## config.mk

```make
export PLATFORM = asap7
export DESIGN_NAME = pc_exception_unit
export DESIGN_NICKNAME = d
export VERILOG_FILES = /design/src/rtl/pc_exc_pkg.sv /design/src/rtl/pc_branch_cond.sv /design/src/rtl/pc_exception_unit.sv
export SDC_FILE = /design/constraint.sdc
export NUM_CORES = 1
export LEC_CHECK = 0
export BUFFER_PORTS_ARGS = -buffer_cell BUFx3_ASAP7_75t_R
export CORE_ASPECT_RATIO = 0.8
export CORE_MARGIN = 3
export CORE_UTILIZATION = 56
export CORNER = BC
export CTS_CLUSTER_SIZE = 25
export DETAILED_ROUTE_END_ITERATION = 12
export HOLD_SLACK_MARGIN = 10.0
export PLACE_DENSITY_LB_ADDON = 0.12
export SYNTH_ARGS = -nofsm -noshare
export SYNTH_HDL_FRONTEND = slang
export SYNTH_SLANG_ARGS = --single-unit
```

## constraint.sdc

```tcl
# times in ps, capacitances in fF
create_clock -name clk -period 310 [get_ports clk]
set_input_delay 46.5 -clock clk [delete_from_list [all_inputs] [get_ports clk]]
set_output_delay 46.5 -clock clk [all_outputs]
set_load 1 [all_outputs]
```

## src/rtl/pc_exc_pkg.sv

```systemverilog
// Shared types for the PC / exception unit: cause and branch encodings,
// sequencer states, default vector base and the vector address helper.
package pc_exc_pkg;

  localparam int unsigned XLEN  = 32;
  localparam int unsigned CNT_W = 3;

  localparam logic [7:0] VEC_BASE_DFLT = 8'd252;

  typedef enum logic [1:0] {
    CAUSE_RSVD   = 2'b00,
    CAUSE_INV_OP = 2'b01,
    CAUSE_OVF    = 2'b10,
    CAUSE_DIV0   = 2'b11
  } exc_cause_e;

  typedef enum logic [1:0] {
    BR_EQ = 2'b00,
    BR_NE = 2'b01,
    BR_LE = 2'b10,
    BR_GT = 2'b11
  } branch_type_e;

  typedef enum logic [1:0] {
    ST_IDLE = 2'b00,
    ST_RD   = 2'b01,
    ST_LOAD = 2'b10
  } exc_state_e;

  // Byte address of the vector entry for a cause, zero-extended to XLEN.
  function automatic logic [XLEN-1:0] vec_addr(input logic [7:0] base,
                                               input logic [1:0] cause);
    return {{(XLEN-8){1'b0}}, 8'(base + {6'b0, cause})};
  endfunction

endpackage

```

## src/rtl/pc_branch_cond.sv

```systemverilog
// Combinational branch-condition decoder: maps branch type and ALU flags
// to a take/not-take decision.
module pc_branch_cond
  import pc_exc_pkg::*;
(
  input  logic [1:0] branch_type_i,
  input  logic       alu_zero_i,
  input  logic       alu_gt_i,
  output logic       take_branch_c_o
);

  always_comb begin
    take_branch_c_o = 1'b0;
    case (branch_type_e'(branch_type_i))
      BR_EQ:   take_branch_c_o = alu_zero_i;
      BR_NE:   take_branch_c_o = !alu_zero_i;
      BR_LE:   take_branch_c_o = alu_zero_i | !alu_gt_i;
      BR_GT:   take_branch_c_o = alu_gt_i;
      default: take_branch_c_o = 1'b0;
    endcase
  end

endmodule

```

## src/rtl/pc_exception_unit.sv

```systemverilog
// Program counter, EPC and exception-entry sequencer (IDLE -> RD -> LOAD).
// Optional build macro PC_ALIGN_CHECK_EN turns misaligned PC commits into cause-00 exceptions.
module pc_exception_unit
  import pc_exc_pkg::*;
#(
  parameter logic [XLEN-1:0] RESET_PC = 32'h0000_0000,
  parameter int unsigned     MEM_LAT  = 1,
  parameter logic [7:0]      VEC_BASE = VEC_BASE_DFLT
) (
  input  logic            clk,
  input  logic            reset_n,
  input  logic            pc_write,
  input  logic            pc_write_cond,
  input  logic [1:0]      branch_type,
  input  logic            alu_zero,
  input  logic            alu_gt,
  input  logic [XLEN-1:0] pc_next,
  input  logic            exc_req,
  input  logic [1:0]      exc_cause,
  input  logic [XLEN-1:0] mem_rdata,
  output logic [XLEN-1:0] pc_out,
  output logic [XLEN-1:0] epc_out,
  output logic            exc_mem_rd,
  output logic [XLEN-1:0] exc_mem_addr,
  output logic            exc_busy,
  output logic            exc_done
);

  localparam logic [CNT_W-1:0] LAT_LAST = CNT_W'(MEM_LAT - 1);

  exc_state_e       state_q, state_d;
  logic [CNT_W-1:0] cnt_q, cnt_d;
  logic [XLEN-1:0]  pc_q, pc_d;
  logic [XLEN-1:0]  epc_q, epc_d;
  logic [XLEN-1:0]  addr_q, addr_d;
  logic             mem_rd_q, mem_rd_d;
  logic             busy_q, busy_d;
  logic             done_q, done_d;

  logic             take_branch_c;
  logic             commit_req_c;
  logic             exc_start_c;
  logic [1:0]       start_cause_c;

  // Only the low byte lane carries the handler address.
  logic             unused_rdata;
  assign unused_rdata = ^mem_rdata[XLEN-1:8];

  pc_branch_cond u_branch_cond (
    .branch_type_i   (branch_type),
    .alu_zero_i      (alu_zero),
    .alu_gt_i        (alu_gt),
    .take_branch_c_o (take_branch_c)
  );

  assign commit_req_c = pc_write | (pc_write_cond & take_branch_c);

  // Exception admission; requests are only seen in IDLE, so a busy sequence keeps its cause.
`ifdef PC_ALIGN_CHECK_EN
  logic misalign_c;
  assign misalign_c    = commit_req_c & (pc_next[1:0] != 2'b00);
  assign exc_start_c   = (state_q == ST_IDLE) & (exc_req | misalign_c);
  assign start_cause_c = exc_req ? exc_cause : 2'(CAUSE_RSVD);
`else
  assign exc_start_c   = (state_q == ST_IDLE) & exc_req & (exc_cause != 2'(CAUSE_RSVD));
  assign start_cause_c = exc_cause;
`endif

  // State register
  always_ff @(posedge clk or negedge reset_n) begin
    if (!reset_n) begin
      state_q <= ST_IDLE;
      cnt_q   <= '0;
    end else begin
      state_q <= state_d;
      cnt_q   <= cnt_d;
    end
  end

  // Next-state logic; RD holds for MEM_LAT cycles so LOAD sees valid read data.
  always_comb begin
    state_d = state_q;
    cnt_d   = cnt_q;
    case (state_q)
      ST_IDLE: begin
        cnt_d = '0;
        if (exc_start_c) state_d = ST_RD;
      end
      ST_RD: begin
        if (cnt_q == LAT_LAST) begin
          cnt_d   = '0;
          state_d = ST_LOAD;
        end else begin
          cnt_d = cnt_q + CNT_W'(1);
        end
      end
      ST_LOAD: state_d = ST_IDLE;
      default: state_d = ST_IDLE;
    endcase
  end

  // Output / datapath next values; an accepted exception discards any PC commit.
  always_comb begin
    pc_d     = pc_q;
    epc_d    = epc_q;
    addr_d   = addr_q;
    mem_rd_d = (state_d == ST_RD);
    busy_d   = (state_d != ST_IDLE);
    done_d   = (state_q == ST_LOAD);
    if (state_q == ST_LOAD) begin
      pc_d = {{(XLEN-8){1'b0}}, mem_rdata[7:0]};
    end else if (exc_start_c) begin
      epc_d  = pc_q - XLEN'(4);
      addr_d = vec_addr(VEC_BASE, start_cause_c);
    end else if ((state_q == ST_IDLE) && commit_req_c) begin
      pc_d = pc_next;
    end
  end

  always_ff @(posedge clk or negedge reset_n) begin
    if (!reset_n) begin
      pc_q     <= RESET_PC;
      epc_q    <= '0;
      addr_q   <= '0;
      mem_rd_q <= 1'b0;
      busy_q   <= 1'b0;
      done_q   <= 1'b0;
    end else begin
      pc_q     <= pc_d;
      epc_q    <= epc_d;
      addr_q   <= addr_d;
      mem_rd_q <= mem_rd_d;
      busy_q   <= busy_d;
      done_q   <= done_d;
    end
  end

  assign pc_out       = pc_q;
  assign epc_out      = epc_q;
  assign exc_mem_addr = addr_q;
  assign exc_mem_rd   = mem_rd_q;
  assign exc_busy     = busy_q;
  assign exc_done     = done_q;

endmodule

```

Word-level counts from Yosys, hierarchy flattened
Index checks and enable logic that the tools add are counted.
Widths: inputs -> output; s select.

storage, ports and cells
  output and inout bits = 99
  register bits = 80

cells by class
  equal/unequal tests = 7
  multiplexer cells = 9
  reductions and logical operators = 12
  bitwise gates (word level) = 6
  add/sub/neg operators = 3

operator list
  cell                   count
  $mux 32                3
  $sub 32x3->32 const B  1
  $reduce_bool 2->1      4
  $eq 2x1->1 const B     3
  $eq 2x2->1 const B     3
  $pmux 3 s2             1
  $add 3x3->4 const A    1
  $logic_not 2->1        2
  $mux 2                 2
  $pmux 1 s4             1
  $pmux 2 s2             1
  $reduce_and 2->1       2
  $add 3x1->3 const B    1
  $and 1x1->1            3
  $logic_not 3->1        1
  $mux 3                 1
  $logic_not 1->1        2
  $ne 2x2->1 const B     1
  $or 1x1->1             2
  $logic_and 1x1->1      1
  $not 1->1              1

Depth between registers and ports, before layout
  depth after elaboration = 9
  gate-level depth with buffers = 7
  depth with buffers taken out = 5

Cells and area by module
Synthesis repeated with hierarchy kept, for this count alone.

unflattened totals
  cell total of the unflattened synthesis = 496
  area, all modules = 69.794 um^2

by module, submodules not included
  module             times used  cells an instance  area each (um^2)  sequential area each (um^2)
  pc_exception_unit  1           489                69.255            28.052
  pc_branch_cond     1           7                  0.539             0.000

Worst setup path after synthesis
No wires, ideal clock.

  path kind = flip-flop to flip-flop
  start point = register pc_q[3] (netlist: pc_out[3])
  end point = register epc_q[23] (netlist: epc_out[23])
  library setup time = 14.6 ps
  required time = 295.4 ps
  stages on the path, launching flop included = 7
  arrival = 194.7 ps
  path buffers = 1
  path slack = 100.6 ps
  cell sequence = DFFASRHQNx1 AND4x1 BUFx6f AND5x2 AND5x1 XNOR2x1 AO21x2

between the ends
  cells in the longest elaborated chain, start to end = 1

ends and longest elaborated chain
  what                      RTL line                  source
  start: declaration        pc_exception_unit.sv:33   logic [XLEN-1:0] pc_q, pc_d;
  start signal: assignment  pc_exception_unit.sv:129  pc_q <= pc_d;
  $sub 32x3->32             pc_exception_unit.sv:113  epc_d = pc_q - XLEN'(4);
  end signal: assignment    pc_exception_unit.sv:130  epc_q <= epc_d;
  end: declaration          pc_exception_unit.sv:34   logic [XLEN-1:0] epc_q, epc_d;

Every way passes these cells.
A chain may end at the register's enable or synchronous reset.

Worst setup path in the final report
  start point = register pc_q[2] (netlist: pc_out[2])
  end point = register epc_q[23] (netlist: epc_out[23])

Same word-level chain as after synthesis.

==> reports/metrics.csv <==
stage,metric,value,unit
run_status,outcome,"complete, no violations",
sta,final-setup-viol-count,0,
sta,report.final.slew_viol_count,0,
clocking,root_buffer,BUFx4,
min_path,min_delay_path_depth,3,
setup_path,reg2reg_to,epc_out[23]$_DFFE_PN0P_,
route,vias_per_cell,6.528,
sta,setup_tns,0,ps
clocking,cts_resized,0,
route,route.detailed.drc,0,
route,wl_per_cell,2.246,um
yosys,synthFlopType,DFFASRHQNx1,
sta,hold_viol,0,
setup_path,crit_fanout,10,
placed_design,finalWeightedCongestion,0.6045,
placed_design,io_buffers,125,
floorplanning,die_w,17.97,um
power_and_ir_drop,leakage,0.04190,uW
clocking,cts_tree,done,
setup_path,r2r_setup_slack,67,ps
sta,max_freq,4116,MHz
clocking,cts_hold_buf,0,
sta,worst_pin_slew,165.2,ps
setup_path,critPathCaptureType,flip-flop,
setup_path,criticalPathCategory,reg2reg,
yosys,synth_cell_types,27,
route,postRouteAntennaNets,0,
route,drt_pass1_iterations,4,
yosys,netlist_area,64.14,um2
sta,maxSlewHeadroom,0.4837,
clocking,htree_levels,3,
floorplanning,die_h,15.57,um
placed_design,numPlacedInstances,719,
clocking,numCtsBuffers,9,
global_routing,grt_pass1_wl,2.466,mm
global_routing,grt_max_degree,75,
setup_path,rr_startpoint,pc_out[2]$_DFFE_PN0P_,
floorplanning,die_area,279.8,um2
placed_design,dp_hpwl,1.351,mm
clocking,cts_setup_buffers,0,
layout,diodes,0,
sta,period_share,0.7837,
layout,syn_to_final_growth,23.98,%
layout,drive_gt1_frac,0.4093,
sta,period_needed,243.0,ps
floorplanning,initial_core_util,0.5854,
run,drv_cap,0,
route,vias,4798,
yosys,ys_ff_latch,74,
setup_path,arrival,276,ps
floorplanning,io_pins,174,
setup_path,required,343,ps
power_and_ir_drop,powerDensity,17700,nW/um2
clocking,clk_pin_slew_worst_paths,17,ps
layout,nets,737,
sta,skew,2.690,ps
setup_path,worst-r2r-cell-count,5,
yosys,syn_inst,482,
yosys,yosysSeqAreaShare,0.4374,
clocking,insertion_delay,46,ps
yosys,yosysWarnings,1,
layout,fin_cells,735,
global_routing,grt_overflow,0,
route,wirelength,1.651,mm
route,drt_iter0_drc,92,
layout,fill_cells,596,
clocking,cts_sinks,74,
min_path,min-delay-start,exc_cause[1],
min_path,whs_endpoint,exc_mem_addr[1]$_DFFE_PN0P_,
sta,rsz0062_at_grt,no,
yosys,synth-async-reset-ratio,1.000,
global_routing,grt_pass1_vias,4436,
floorplanning,core,109.6,um2
global_routing,grt_use_total,0.06976,
floorplanning,num_rows,34,
power_and_ir_drop,vdd_drop_max,4.129,mV
setup_path,worstSetupStartpointType,flip-flop,
clocking,cts_buffer_depth,2,
yosys,avgSynthCellArea,0.1331,um2
min_path,hp-class,in2reg,
-- final cells by class --
cell class,instances,area (um2),area share
tap,68,1.983,0.02494
tie,98,4.287,0.05391
inverter,77,3.368,0.04235
multi-input combinational,271,28.26,0.3553
sequential,74,28.05,0.3528
clock buffer,16,2.056,0.02585
timing repair buffer,131,11.52,0.1448
-- cell usage in the layout, fill, tap and decap left out, types with 2 or more instances in the layout --
| cell type | count |
|---|---|
| BUFx3 | 130 |
| TIELOx1 | 24 |
| NOR2x1 | 4 |
| INVx1 | 77 |
| AOI21x1 | 12 |
| OA211x2 | 34 |
| AND3x1 | 20 |
| TIEHIx1 | 74 |
| BUFx8 | 3 |
| DFFASRHQNx1 | 74 |
| AND4x2 | 5 |
| AND4x1 | 11 |
| XNOR2x2 | 20 |
| NAND2x1 | 3 |
| AO21x1 | 64 |
| AO21x2 | 5 |
| AND2x2 | 55 |
| BUFx4 | 9 |
| BUFx2 | 2 |
| AND5x1 | 6 |
| XNOR2x1 | 3 |
| OA21x2 | 5 |
| OAI21x1 | 13 |
| AOI211x1 | 2 |
| OR3x1 | 5 |
| BUFx12 | 2 |
-- sequential cells by signal, indices dropped and copies added, names as in the netlist --
name and count:
exc_busy 1, cnt_q 3, exc_done 1, exc_mem_addr 3
state_q 1, pc_out 32, exc_mem_rd 1, epc_out 32
-- worst max path at each step --
stage,to,slack (ps),startpoint
after CTS,epc_out[23]$_DFFE_PN0P_,70,pc_out[2]$_DFFE_PN0P_
after floorplan,epc_out[23]$_DFFE_PN0P_,101,pc_out[3]$_DFFE_PN0P_
after global routing,pc_out[18]$_DFFE_PN0P_,58,state_q[1]$_DFF_PN0_
after global placement,pc_out[16]$_DFFE_PN0P_,69,branch_type[0]
final,epc_out[23]$_DFFE_PN0P_,67,pc_out[2]$_DFFE_PN0P_
after detailed placement,pc_out[19]$_DFFE_PN0P_,70,branch_type[0]
-- layer usage --
layer / global-route usage / up-vias / share of wire / wire length (um)
M1: - / 1823 / - / -
M2: 0.1337 / 2549 / 0.32 / 534
M3: 0.1182 / 332 / 0.41 / 680
M4: 0.06092 / 94 / 0.18 / 303
M5: 0.03526 / 0 / 0.080 / 132
M6: 0 / 0 / 0 / 0
M7: 0 / - / 0 / 0
-- cells by family after synthesis --
| group | Yosys count | synth area share |
|---|---|---|
| xor+xnor | 23 | 0.05820 |
| other cells | 2 | 0.001364 |
| flops | 74 | 0.4374 |
| compound gates | 137 | 0.2203 |
| buf+inv | 135 | 0.1207 |
| simple gates | 111 | 0.1621 |
-- per-stage QoR --
stage | setup WS (ps) | power [uW] | instance area, um2 | utilization | hold slack [ps]
finish | 67.04 | 1407 | 79.52 | 0.7258 | 20.51
global route | 57.89 | 1462 | 79.52 | 0.7258 | 17.63
CTS | 69.65 | 1418 | 79.52 | 0.7258 | 19.27
detailed placement | 69.69 | 1141 | 77.46 | 0.7071 | 38.23
global placement | 69.50 | 1132 | 77.46 | 0.7071 | 38.03
floorplan | 100.6 | 923.3 | 68.34 | - | 29.60
-- report_power, final --
part / switching, uW / total (uW) / internal [uW] / leakage (uW)
clock: 118 / 282 / 164 / 0.00169
combinational: 260 / 598 / 338 / 0.0318
sequential: 84.8 / 528 / 443 / 0.00844
-- worst max-delay path, stage by stage, from the launching register on --
cell and delay, ps:
DFFASRHQNx1 61, AND4x1 55, AND5x2 41, AND5x1 34, XNOR2x1 18, AO21x2 18
-- synth_stat cells, types with 2 or more instances --
| master | n | area share |
|---|---|---|
| OA21x2 | 5 | 0.0080 |
| OAI21x1 | 13 | 0.024 |
| NAND2x1 | 3 | 0.0041 |
| AO21x2 | 5 | 0.0080 |
| XNOR2x1 | 3 | 0.0082 |
| BUFx2 | 56 | 0.064 |
| NOR2x1 | 4 | 0.0055 |
| AND4x2 | 5 | 0.0091 |
| INVx1 | 77 | 0.053 |
| BUFx6f | 2 | 0.0045 |
| OR3x1 | 5 | 0.0068 |
| DFFASRHQNx1 | 74 | 0.44 |
| AND2x2 | 55 | 0.075 |
| AOI21x1 | 12 | 0.022 |
| OA211x2 | 34 | 0.062 |
| XNOR2x2 | 20 | 0.050 |
| AO21x1 | 64 | 0.087 |
| AND4x1 | 11 | 0.018 |
| AND3x1 | 20 | 0.027 |
| AND5x1 | 6 | 0.011 |
| AOI211x1 | 2 | 0.0055 |
Note: power is estimated with default switching activity, not from simulation.
